**config.mk**
```make
export PLATFORM = ihp-sg13g2
export DESIGN_NAME = led_shift_out
export DESIGN_NICKNAME = d
export VERILOG_FILES = /design/src/rtl/led_shift_out.sv
export SDC_FILE = /design/constraint.sdc
export NUM_CORES = 1
export LEC_CHECK = 0
export BUFFER_PORTS_ARGS = -buffer_cell sg13g2_buf_4
export CORE_ASPECT_RATIO = 1.5
export CORE_MARGIN = 24
export CORE_UTILIZATION = 54
export DETAILED_ROUTE_END_ITERATION = 10
export PLACE_DENSITY = 0.83
export SLEW_MARGIN = 20
export SYNTH_ARGS = -nofsm -noshare
export SYNTH_HDL_FRONTEND = slang
export SYNTH_SLANG_ARGS = --single-unit
```
**constraint.sdc**
```tcl
create_clock -name clk -period 1 [get_ports clk]
set_input_delay 0.25 -clock clk [delete_from_list [all_inputs] [get_ports clk]]
set_output_delay 0.25 -clock clk [all_outputs]
set_load 0.1 [all_outputs]
```
**src/rtl/led_shift_out.sv**
```systemverilog
// Serialises a parallel LED value into a 74HC595-style shift register (SER/SCLK/RCLK).
// Optional periodic re-send is enabled by defining LED_SHIFT_REFRESH_EN.
module led_shift_out #(
  parameter int DATA_WIDTH     = 8,
  parameter int CLK_DIV        = 2,
  parameter int REFRESH_PERIOD = 1000000
) (
  input  logic                  clk,
  input  logic                  rst_n,
  input  logic [DATA_WIDTH-1:0] din,
  input  logic                  load,
  output logic                  busy,
  output logic                  ser,
  output logic                  sclk,
  output logic                  rclk
);

  typedef enum logic [1:0] {IDLE, SHIFT, LATCH} state_e;

  localparam int DIV_W = $clog2(2 * CLK_DIV + 1);
  localparam int CNT_W = $clog2(DATA_WIDTH + 1);
  localparam logic [DIV_W-1:0] DIV_LO_END = DIV_W'(CLK_DIV - 1);
  localparam logic [DIV_W-1:0] DIV_HI_END = DIV_W'(2 * CLK_DIV - 1);
  localparam logic [CNT_W-1:0] LAST_BIT   = CNT_W'(DATA_WIDTH - 1);

  if (CLK_DIV < 1 || REFRESH_PERIOD < 1) begin : g_bad_param
    $error("led_shift_out: CLK_DIV and REFRESH_PERIOD must be >= 1");
  end

  state_e                state_q, state_d;
  logic [DATA_WIDTH-1:0] shreg_q, shreg_d;
  logic [DATA_WIDTH-1:0] shadow_q, shadow_d;
  logic [CNT_W-1:0]      bitcnt_q, bitcnt_d;
  logic [DIV_W-1:0]      divcnt_q, divcnt_d;
  logic                  pending_q, pending_d;
  logic                  init_q, init_d;
  logic                  busy_q, busy_d;
  logic                  ser_q, ser_d;
  logic                  sclk_q, sclk_d;
  logic                  rclk_q, rclk_d;
  logic                  start;
  logic                  refresh_hit;

`ifdef LED_SHIFT_REFRESH_EN
  localparam int REF_W = $clog2(REFRESH_PERIOD + 1);
  localparam logic [REF_W-1:0] REF_END = REF_W'(REFRESH_PERIOD - 1);
  logic [REF_W-1:0] refcnt_q, refcnt_d;

  always_ff @(posedge clk or negedge rst_n) begin
    if (!rst_n) refcnt_q <= '0;
    else        refcnt_q <= refcnt_d;
  end

  // Counter only advances in IDLE; any transfer start restarts the period.
  always_comb begin
    refcnt_d    = refcnt_q;
    refresh_hit = 1'b0;
    if (state_q == IDLE) begin
      if (start) begin
        refcnt_d = '0;
      end else if (refcnt_q == REF_END) begin
        refcnt_d    = '0;
        refresh_hit = 1'b1;
      end else begin
        refcnt_d = refcnt_q + REF_W'(1);
      end
    end
  end
`else
  assign refresh_hit = 1'b0;
`endif

  assign start = (din != shadow_q) | load | pending_q | init_q;

  always_comb begin
    state_d   = state_q;
    shreg_d   = shreg_q;
    shadow_d  = shadow_q;
    bitcnt_d  = bitcnt_q;
    divcnt_d  = divcnt_q;
    pending_d = pending_q | refresh_hit;
    init_d    = init_q;
    busy_d    = busy_q;
    ser_d     = ser_q;
    sclk_d    = sclk_q;
    rclk_d    = rclk_q;
    case (state_q)
      IDLE: begin
        if (start) begin
          shreg_d   = din;
          shadow_d  = din;
          bitcnt_d  = '0;
          divcnt_d  = '0;
          pending_d = 1'b0;
          init_d    = 1'b0;
          busy_d    = 1'b1;
          ser_d     = din[DATA_WIDTH-1];
          sclk_d    = 1'b0;
          state_d   = SHIFT;
        end
      end
      SHIFT: begin
        if (load) pending_d = 1'b1;
        divcnt_d = divcnt_q + DIV_W'(1);
        if (divcnt_q == DIV_LO_END) sclk_d = 1'b1;
        // ser is pre-loaded with the next MSB at the same edge sclk falls.
        if (divcnt_q == DIV_HI_END) begin
          divcnt_d = '0;
          sclk_d   = 1'b0;
          shreg_d  = shreg_q << 1;
          bitcnt_d = bitcnt_q + CNT_W'(1);
          ser_d    = shreg_d[DATA_WIDTH-1];
          if (bitcnt_q == LAST_BIT) begin
            ser_d   = ser_q;
            rclk_d  = 1'b1;
            state_d = LATCH;
          end
        end
      end
      LATCH: begin
        if (load) pending_d = 1'b1;
        divcnt_d = divcnt_q + DIV_W'(1);
        if (divcnt_q == DIV_LO_END) begin
          divcnt_d = '0;
          rclk_d   = 1'b0;
          busy_d   = 1'b0;
          state_d  = IDLE;
        end
      end
      default: state_d = IDLE;
    endcase
  end

  always_ff @(posedge clk or negedge rst_n) begin
    if (!rst_n) begin
      state_q   <= IDLE;
      shreg_q   <= '0;
      shadow_q  <= '0;
      bitcnt_q  <= '0;
      divcnt_q  <= '0;
      pending_q <= 1'b0;
      init_q    <= 1'b1;
      busy_q    <= 1'b0;
      ser_q     <= 1'b0;
      sclk_q    <= 1'b0;
      rclk_q    <= 1'b0;
    end else begin
      state_q   <= state_d;
      shreg_q   <= shreg_d;
      shadow_q  <= shadow_d;
      bitcnt_q  <= bitcnt_d;
      divcnt_q  <= divcnt_d;
      pending_q <= pending_d;
      init_q    <= init_d;
      busy_q    <= busy_d;
      ser_q     <= ser_d;
      sclk_q    <= sclk_d;
      rclk_q    <= rclk_d;
    end
  end

  assign busy = busy_q;
  assign ser  = ser_q;
  assign sclk = sclk_q;
  assign rclk = rclk_q;

endmodule

```
### After elaboration in Yosys (flattened, before gate mapping)

Cells that the tools add are included.

* flip-flop bits (word level): 30
* bits of input ports: 11
* output and inout bits: 4
* word-level logic and storage cells: 76

* add/subtract/negate cells: 2
* equality and inequality tests: 13
* muxes and demuxes: 31
* bitwise gates (word level): 3
* reductions and logical operators: 16

Operators by type and width (number)
* $mux W7: 2
* $pmux W7 S2: 1
* $reduce_and A3 Y1: 4
* $reduce_and A4 Y1: 3
* $mux W1: 11
* $ne A2 B2 Y1 const B: 5
* $pmux W1 S2: 5
* $mux W3: 3
* $pmux W3 S3: 1
* $mux W2: 4
* $mux W4: 2
* $ne A8 B8 Y1: 1
* $pmux W4 S2: 1
* $reduce_bool A2 Y1: 4
* $pmux W2 S3: 1
* $add A4 B1 Y4 const B: 1
* $eq A4 B3 Y1 const B: 1
* $reduce_and A2 Y1: 2
* $add A3 B1 Y3 const B: 1
* $eq A3 B1 Y1 const B: 1
* $eq A3 B2 Y1 const B: 1
* $ne A3 B3 Y1 const B: 1
* $or A1 B1 Y1: 3
* $reduce_bool A3 Y1: 1
* 5 further kinds: 5

### Logic depth before layout (Yosys ltp)

Gate-level depths: netlist (run 1).

* depth in word-level cells: 6
* depth in mapped cells: 6
* depth with buffers taken out: 4

### Worst setup path before layout (run 1)

Ideal clock, no wire load.

* path type: input to register
* start point: input port din[2]
* end point: register ser_q (netlist: ser)
* library setup time: 0.138 ns
* data arrival time: 0.891 ns
* data required time: 0.862 ns
* setup slack: -0.029 ns
* stages: 5
* buffers on the path: 1
* path through: xor2_1 > or3_1 > buf_2 > or4_1 > a221oi_1

* word-level cells in the longest chain between the ends: 6

RTL lines
* start, declared: RTL line 10 `input logic [DATA_WIDTH-1:0] din,`
* $ne A8 B8 Y1: RTL line 73 `assign start = (din != shadow_q) | load | pending_q | init_q;`
* $or A1 B1 Y1 (3 in a row): RTL line 73
* $ne A2 B2 Y1 (no source line)
* $reduce_and A4 Y1 (no source line)
* end signal, assigned: RTL line 156 `ser_q <= ser_d;`
* end, declared: RTL line 38 `logic ser_q, ser_d;`

Every way passes these cells.
A chain may end at the register's enable or synchronous reset.

### Worst setup path after layout (run 1)

* start point: register shadow_q[7]
* end point: register shreg_q[5]

* word-level cells in the longest chain between the ends: 6

RTL lines
* start, declared: RTL line 32 `logic [DATA_WIDTH-1:0] shadow_q, shadow_d;`
* start signal, assigned: RTL line 150 `shadow_q <= shadow_d;`
* $ne A8 B8 Y1: RTL line 73
* $or A1 B1 Y1 (3 in a row): RTL line 73
* $ne A2 B2 Y1 (no source line)
* $reduce_and A3 Y1 (no source line)
* end signal, assigned: RTL line 149 `shreg_q <= shreg_d;`
* end, declared: RTL line 31 `logic [DATA_WIDTH-1:0] shreg_q, shreg_d;`

Every way passes these cells.

==> flow_summary_export.csv, run 1 <==
group,metric,value,unit
run_status,outcome,"finished, violations left",
run_status,violations,"setup timing",
grt,grt_pass1_vias,1754,
grt,antenna_found_initial,0,
synth,yosysWarnings,1,
cts,tritoncts,"done",
setup_path,r2r_cells,5,
finish,area_growth,25.3,%
synth,synth_cells,210,
finish,regArea,1470,um^2
floorplanning,n_tap_cell,0,
timing,fanout_violations,0,
cts,cts.sinks,30,
job,max-cap-violations,0,
route,via_per_inst,6.54,
floorplanning,die_area,16400,um^2
grt,grt_usage,6.04,%
timing,slew_headroom,92.1,%
synth,synthesis.area,3390,um^2
cts,cts_made_buffers,9,
setup_path,rrSetupSlack,-60,ps
floorplanning,start_util,55.9,%
setup_path,crit_type,"reg -> reg",
synth,yosysSeqAreaShare,43.3,%
route,highest_layer,"Metal4",
setup_path,critPathCaptureType,"flop",
timing,finalSetupViolCount,11,
floorplanning,io_pins,15,
cts,h-tree-depth,3,
power_and_ir_drop,power_leakage,0.138,uW
timing,worst_pin_slew,197,ps
power_and_ir_drop,ir_drop,7270,uV
setup_path,critPathArrivalTime,1170,ps
setup_path,cp_max_fo,8,
finish,final_common_cell,"buf_1",
route,route.metal3.wl,2540,um
cts,path_clk_slew,40,ps
finish,drive_gt1_share,20.4,%
route,drt_iter0_markers,166,
route,drt.antenna.violating_nets,0,
cts,hold_buffers,0,
finish,multiInputGateArea,1710,um^2
synth,ys_ff_latch,30,
finish,final_nets,300,
setup_path,required,1110,ps
timing,setup_slack,-58.3,ps
route,dr_wl_metal4,726,um
timing,fin_skew,4.05,ps
timing,drv_slew,0,
placed_design,portBuffers,14,
route,dr.pass1.iters,4,
setup_path,r2r-start,"shadow_q[7]",
timing,hold_slack,245,ps
floorplanning,die_y,145,um
worst_hold_path,hp-class,"in -> async",
timing,fin_crit,1060,ps
setup_path,r2r_end,"shreg_q[5]",
floorplanning,core,6080,um^2
finish,mostFrequentLayoutCells,"buf_1, buf_4, dfrbpq_1",
cts,cts-root-buf,"buf_4",
grt,grt_max_degree,9,
finish,antenna_cells,0,
placed_design,placed_cell_area,3970,um^2
finish,finish.utilization,70.0,%
grt,grt_pass1_wl,10700,um
synth,yosys.cell_types.count,32,
placed_design,gp_congestion,0.472,
cts,clkLatencyLatePin,220,ps
route,drt_wl_total,6940,um
route,wl_per_cell,24.0,um
timing,hold_viol,0,
placed_design,dp.final_hpwl,5100,um
cts,clock_path_buffers,2,
power_and_ir_drop,powerDensity,572,nW/um^2
finish,fill_cells,306,
route,drc_errors,0,
timing,timing.fmax,945,MHz
timing,finalCritPeriodShare,106,%
route,num_vias,1891,
floorplanning,die_x,113,um
timing,rsz0062_at_grt,"true",
setup_path,cp-start-kind,"flop",
synth,syn-mean-instance-area,16.2,um^2
route,wl_metal2,3670,um
floorplanning,row_count,25,
finish,stdcell_area,4250,um^2
grt,grt.overflow.total,0,
power_and_ir_drop,power.total,2430,uW
synth,syn_nets,221,
## report_power, final
group	internal, uW	switching (uW)
registers	1610	12.1
logic	92.1	91.0
clock network	334	292
## worst max path at each step
stage	startpoint	end	slack, ps
4_1_cts	shadow_q[6]	ser	-50
3_3_place_gp	din[5]	ser	-170
2_1_floorplan	din[3]	ser	-30
5_1_grt	shadow_q[5]	ser	-150
6_report	shadow_q[7]	shreg_q[5]	-60
3_5_place_dp	din[5]	shreg_q[5]	-180
## synthesized netlist by cell type (all sizes together)
master | count | area share (%)
nand2 | 6 | 1.3
a221oi | 3 | 1.3
nor3 | 8 | 2.4
a22oi | 6 | 1.9
a21oi | 10 | 2.7
nand3b | 1 | 0.37
and3 | 2 | 0.75
a21o | 4 | 1.5
or2 | 2 | 0.53
or3 | 10 | 3.7
mux2 | 8 | 4.3
xnor2 | 7 | 3.0
nand4 | 5 | 1.6
nor2b | 2 | 0.53
dfrbpq | 30 | 43
inv | 12 | 1.9
and2 | 6 | 1.6
buf | 16 | 5.6
o21ai | 24 | 6.4
nand3 | 5 | 1.3
nor4 | 2 | 0.64
xor2 | 3 | 1.3
nand2b | 6 | 1.8
or4 | 9 | 3.8
and4 | 7 | 3.0
nor2 | 16 | 3.5
## cells by family after synthesis
family	share of synthesized area, %
xor+xnor	4.28
simple gates	26.9
compound gates	13.8
buf+inv	7.48
flops	43.3
mux	4.28
## metrics by stage
stage,TNS (ps),setup slack (ps),instances
CTS,-166,-47.1,285
floorplan,-189,-27.4,210
global placement,-1890,-172,271
detailed placement,-2080,-181,271
global route,-1370,-147,289
finish,-394,-58.3,289
## worst max-delay path: stages, from the launching register on
cell      delay (ps)
dfrbpq_1         180
xor2_1           120
or3_2            250
buf_8            110
or4_1            200
and4_1            80
## routing by layer
layer / GRT usage [%] / up-vias
Metal5: 0 / -
Metal4: 0.399 / 0
Metal3: 7.89 / 110
Metal2: 16.9 / 845
Metal1: - / 936
## state kept, by name (all words and copies together) (netlist names)
name and count:
busy 1, pending_q 1, shreg_q 7, ser 1, shadow_q 8, bitcnt_q 4
sclk 1, init_q 1, state_q 2, rclk 1, divcnt_q 3
## layout make-up
cell class | count | area share, %
inverters | 12 | 1.54
flip-flops and latches | 30 | 34.6
repair buffers | 84 | 20.3
clock buffers | 9 | 3.07
multi-input cells | 152 | 40.2
clock inverters | 2 | 0.256
## what timing repair did
| action | 4_1_cts | 5_1_grt |
|---|---|---|
| pin swaps | 13 | 18 |
| gates cloned | 0 | 0 |
| resized for setup | 8 | 12 |
| endpoints found under the setup margin | 10 | 19 |
| setup buffers | 4 | 4 |
Power figures use the tool's default switching activity.
==> run 2, diff against run 1 <==
--- a/config.mk
+++ b/config.mk
@@ -10,6 +10,7 @@
 export CORE_MARGIN = 24
 export CORE_UTILIZATION = 54
 export DETAILED_ROUTE_END_ITERATION = 10
+export GPL_TIMING_DRIVEN = 0
 export PLACE_DENSITY = 0.83
 export SLEW_MARGIN = 20
 export SYNTH_ARGS = -nofsm -noshare
==> constraint.sdc (replaced) <==
create_clock -name clk -period 0.95 [get_ports clk]
set_input_delay 0.2375 -clock clk [delete_from_list [all_inputs] [get_ports clk]]
set_output_delay 0.2375 -clock clk [all_outputs]
set_load 0.1 [all_outputs]
==> run 2 against run 1 <==
The run still ends with setup timing unresolved. Die area unchanged. Wire length up 13%. Cell area up 6.9%. Maximum frequency down 4.1%. Clock power up 6.2%. Clock-buffer cell count unchanged. Critical endpoint is now ser.
==> flow_summary_export.csv, run 2 (synthesis gave the netlist of run 1 again) <==
group,metric,value,unit
power_and_ir_drop,ir_drop,17100,uV
power_and_ir_drop,power_leakage,0.136,uW
finish,top_regs,"shadow_q x8, shreg_q x7, bitcnt_q x4",
finish,finish.utilization,74.8,%
finish,max_flop_register,"shadow_q",
timing,finalSetupTns,-2010,ps
floorplanning,n_tap_cell,0,
floorplanning,die_area,16400,um^2
setup_path,r2r-start,"shadow_q[6]",
timing,slew_headroom,90.1,%
cts,clkLatencyLatePin,220,ps
placed_design,gp_congestion,0.473,
route,wl_per_cell,27.9,um
placed_design,dp.final_hpwl,5040,um
cts,clock_path_buffers,2,
setup_path,required,1030,ps
finish,regArea,1480,um^2
finish,mostFrequentLayoutCells,"buf_4, buf_1, o21ai_1",
finish,fill_cells,257,
worst_hold_path,hp-class,"in -> reg",
job,max-cap-violations,0,
grt,grt_pass1_vias,1879,
setup_path,crit_type,"reg -> reg",
placed_design,place_ws,-409,ps
timing,finalSetupViolCount,21,
route,drt_wl_total,7870,um
setup_path,r2r_cells,6,
timing,rsz0062_at_grt,"true",
finish,drive_gt1_share,28.0,%
finish,largest_reg_flops,8,
finish,antenna_cells,0,
timing,setup_slack,-153,ps
route,highest_layer,"Metal5",
finish,multiInputGateArea,1740,um^2
setup_path,crit_end,"ser",
grt,grt.overflow.total,0,
route,via_per_inst,6.79,
route,drt.antenna.violating_nets,0,
floorplanning,io_pins,15,
grt,grt_pass1_wl,12300,um
floorplanning,die_x,113,um
cts,cts-root-buf,"buf_4",
timing,finalCritPeriodShare,116,%
power_and_ir_drop,powerDensity,571,nW/um^2
run_status,violations,"setup timing",
grt,antenna_found_initial,0,
finish,area_growth,33.9,%
setup_path,cp-start-kind,"flop",
setup_path,critical_path.startpoint,"shadow_q[6]",
route,wl_metal2,3860,um
route,route.metal3.wl,2930,um
timing,fin_skew,5.97,ps
floorplanning,die_y,145,um
route,num_vias,1915,
setup_path,cp_max_fo,7,
cts,h-tree-depth,3,
setup_path,critPathArrivalTime,1180,ps
finish,final_nets,293,
cts,hold_buffers,0,
cts,path_clk_slew,40,ps
route,drc_errors,0,
route,dr_wl_metal4,1060,um
timing,timing.fmax,907,MHz
floorplanning,row_count,25,
setup_path,r2r_end,"ser",
route,dr.pass1.iters,4,
worst_hold_path,hold_depth,3,
cts,tritoncts,"done",
grt,grt_max_degree,9,
run_status,outcome,"finished, violations left",
timing,hold_viol,0,
route,drt_iter0_markers,195,
grt,grt_usage,6.97,%
timing,fin_crit,1100,ps
setup_path,rrSetupSlack,-150,ps
placed_design,portBuffers,14,
cts,cts_made_buffers,9,
timing,drv_slew,0,
timing,fanout_violations,0,
floorplanning,core,6080,um^2
setup_path,critPathCaptureType,"flop",
timing,worst_pin_slew,249,ps
cts,cts.sinks,30,
finish,final_common_cell,"buf_4",
floorplanning,start_util,55.9,%
==> run 2: per-layer routing <==
metal   up-vias  track usage (%)
Metal1      930                -
Metal2      841             17.9
Metal3      142             9.64
Metal4        2             1.31
Metal5        -                0
==> run 2: through the flow <==
step | hold WS [ps] | cells | power (uW) | area, um^2
floorplan | 262 | 210 | 1810 | 3400
global placement | 271 | 224 | 1870 | 3600
detailed placement | 283 | 240 | 1880 | 3720
CTS | 192 | 275 | 2610 | 4470
global route | 180 | 282 | 2690 | 4550
finish | 206 | 282 | 2600 | 4550
==> run 2: where the power goes <==
part,switching [uW],internal [uW]
sequential,14.0,1700
clock,313,352
combinational,103,115
==> run 2: layout make-up <==
| cell class | instances | share of cell area (%) |
|---|---|---|
| Buffer | 13 | 5.07 |
| Clock buffer | 9 | 2.87 |
| Clock inverter | 2 | 0.240 |
| Inverter | 12 | 1.44 |
| Multi-Input combinational cell | 152 | 38.2 |
| Sequential cell | 30 | 32.7 |
| Timing Repair Buffer | 64 | 19.5 |
==> run 2: worst min-delay path by stage <==
stage          startpoint         to  slack, ps
3_5_place_dp    pending_q  pending_q        280
6_report             load  pending_q        210
4_1_cts              load  pending_q        190
2_1_floorplan   pending_q  pending_q        260
3_3_place_gp    pending_q  pending_q        270
5_1_grt              load  pending_q        180
==> run 2: repair_timing <==
action	CTS	global route
resized for setup	62	10
gates cloned	0	0
setup endpoints to repair	38	27
setup buffers	27	10
endpoints found under the hold margin	0	0
pin swaps	31	18
==> run 2: worst max-delay path, cell delays in order (launching register included) <==
cell      delay (ps)
dfrbpq_2         190
xnor2_1          120
nand4_1          140
buf_4            110
buf_8             80
or4_1            180
a221oi_1         140
==> run 3, diff against run 2 <==
--- a/config.mk
+++ b/config.mk
@@ -12,6 +12,7 @@
 export DETAILED_ROUTE_END_ITERATION = 10
 export GPL_TIMING_DRIVEN = 0
 export PLACE_DENSITY = 0.83
+export RECOVER_POWER = 50
 export SLEW_MARGIN = 20
 export SYNTH_ARGS = -nofsm -noshare
 export SYNTH_HDL_FRONTEND = slang
==> run 3 against run 2 <==
The flow still finishes with violations (setup timing). Non-clock buffer count stayed put. First-iteration DRC count is 2.6% lower. Cell area unchanged. Maximum frequency about the same. Register-to-register slack barely moved. Sequential power about the same. Highest routed layer is now Metal4.
==> flow_summary_export.csv, run 3 (synthesis gave the netlist of run 1 again) <==
group,metric,value,unit
run_status,outcome,"finished, violations left",
run_status,violations,"setup timing",
worst_hold_path,hp-class,"in -> reg",
route,dr.pass1.iters,4,
cts,cts_made_buffers,9,
setup_path,cp_max_fo,7,
cts,cts-root-buf,"buf_4",
power_and_ir_drop,powerDensity,572,nW/um^2
grt,grt_pass1_wl,12300,um
floorplanning,die_y,145,um
setup_path,critPathCaptureType,"flop",
timing,worst_pin_slew,252,ps
setup_path,worstPathCellList,"xnor2_1, nand4_1, buf_4, buf_8, or4_1, a221oi_1",
cts,path_clk_slew,40,ps
grt,grt_pass1_vias,1879,
floorplanning,io_pins,15,
grt,grt.overflow.total,0,
route,num_vias,1910,
setup_path,crit_type,"reg -> reg",
finish,mostFrequentLayoutCells,"buf_4, buf_1, o21ai_1",
floorplanning,row_count,25,
finish,fin_cells,282,
finish,top_regs,"shadow_q x8, shreg_q x7, bitcnt_q x4",
finish,largest_reg_flops,8,
power_and_ir_drop,power_leakage,0.136,uW
setup_path,critPathArrivalTime,1180,ps
floorplanning,die_x,113,um
floorplanning,die_area,16400,um^2
finish,antenna_cells,0,
cts,h-tree-depth,3,
finish,max_flop_register,"shadow_q",
grt,antenna_found_initial,0,
timing,fanout_violations,0,
timing,finalCritPeriodShare,116,%
setup_path,required,1030,ps
timing,slew_headroom,90.0,%
timing,setup_slack,-152,ps
cts,cts.sinks,30,
placed_design,dp.cells,240,
placed_design,portBuffers,14,
route,drc_errors,0,
timing,timing.fmax,907,MHz
setup_path,crit_slowest_cell,"dfrbpq_2",
route,drt_wl_total,7880,um
finish,final_nets,293,
floorplanning,n_tap_cell,0,
timing,hold_viol,0,
route,via_per_inst,6.77,
grt,grt_max_degree,9,
timing,finalSetupTns,-2100,ps
placed_design,dp.final_hpwl,5040,um
route,highest_layer,"Metal4",
setup_path,cpPeakStageDelay,190,ps
setup_path,cp-start-kind,"flop",
floorplanning,start_util,55.9,%
cts,hold_buffers,0,
route,wl_per_cell,28.0,um
power_and_ir_drop,ir_drop,17200,uV
timing,fin_skew,5.96,ps
cts,tritoncts,"done",
cts,clkLatencyLatePin,220,ps
finish,area_growth,33.9,%
timing,rsz0062_at_grt,"true",
timing,drv_slew,0,
route,drt.antenna.violating_nets,0,
job,max-cap-violations,0,
grt,grt_usage,6.97,%
placed_design,gp_congestion,0.473,
route,drt_iter0_markers,190,
timing,fin_crit,1100,ps
route,dr_wl_metal4,1110,um
cts,clock_path_buffers,2,
route,route.metal3.wl,2940,um
finish,drive_gt1_share,27.7,%
route,wl_metal2,3840,um
timing,finalSetupViolCount,29,
floorplanning,core,6080,um^2
finish,fill_cells,257,
-- run 3: changes by cell type in the layout (fill, tap and decap cells not counted), sizes merged --
cell         change
buf              -1
dlygate4sd2      +1
-- run 3: report_power, final --
group / switching (uW) / internal [uW]
registers: 14.1 / 1700
clock network: 316 / 352
logic: 103 / 114
-- run 3: cell type report --
type / count / area [um^2] / area share [%]
repair buffers: 64 / 885 / 19.5
clock buffers: 9 / 131 / 2.87
inverters: 12 / 65.3 / 1.44
clock inverters: 2 / 10.9 / 0.240
flip-flops and latches: 30 / 1480 / 32.7
multi-input cells: 152 / 1740 / 38.2
plain buffers: 13 / 230 / 5.07
-- run 3: through the flow --
step | cell area [um^2] | utilization [%] | hold WS [ps] | total power [uW] | setup slack (ps)
2_1_floorplan | 3400 | - | 262 | 1810 | -64.9
3_3_place_gp | 3600 | 59.3 | 271 | 1870 | -362
3_5_place_dp | 3720 | 61.2 | 283 | 1880 | -409
4_1_cts | 4470 | 73.6 | 192 | 2610 | -155
5_1_grt | 4550 | 74.8 | 180 | 2690 | -225
6_report | 4550 | 74.8 | 206 | 2600 | -152
-- run 3: what timing repair did --
item | 4_1_cts | 5_1_grt
gates cloned | 0 | 0
gates resized for setup | 62 | 10
pin swaps | 31 | 18
endpoints found under the setup margin | 38 | 27
setup buffers | 27 | 10
-- run 3: worst paths after layout --
| kind | slack, ps | end | depth (start not counted) | from |
|---|---|---|---|---|
| worst min register to register | 290 | pending_q | 2 | pending_q |
| max in group asynchronous | -20 | busy | 4 | rst_n |
| worst min-delay path | 210 | pending_q | 3 | load |
| worst max-delay path | -150 | ser | 6 | shadow_q[6] |
| min in group asynchronous | 490 | state_q[1] | 2 | rst_n |
| worst max register to register | -150 | ser | 6 | shadow_q[6] |
-- run 3: per-layer routing --
layer	GRT usage, %	up-vias
Metal5	0	-
Metal3	9.64	138
Metal2	17.9	843
Metal1	-	929
Metal4	1.31	0
-- run 3: critical path, delay by kind of cell, from the launching register on --
| kind | cells | cell delay (ps) |
|---|---|---|
| xor gates and xnor gates | 1 | 120 |
| and+or+nand+nor | 2 | 320 |
| buffers and inverters | 2 | 190 |
| AOI/OAI and AO/OA | 1 | 140 |
| DFF | 1 | 190 |
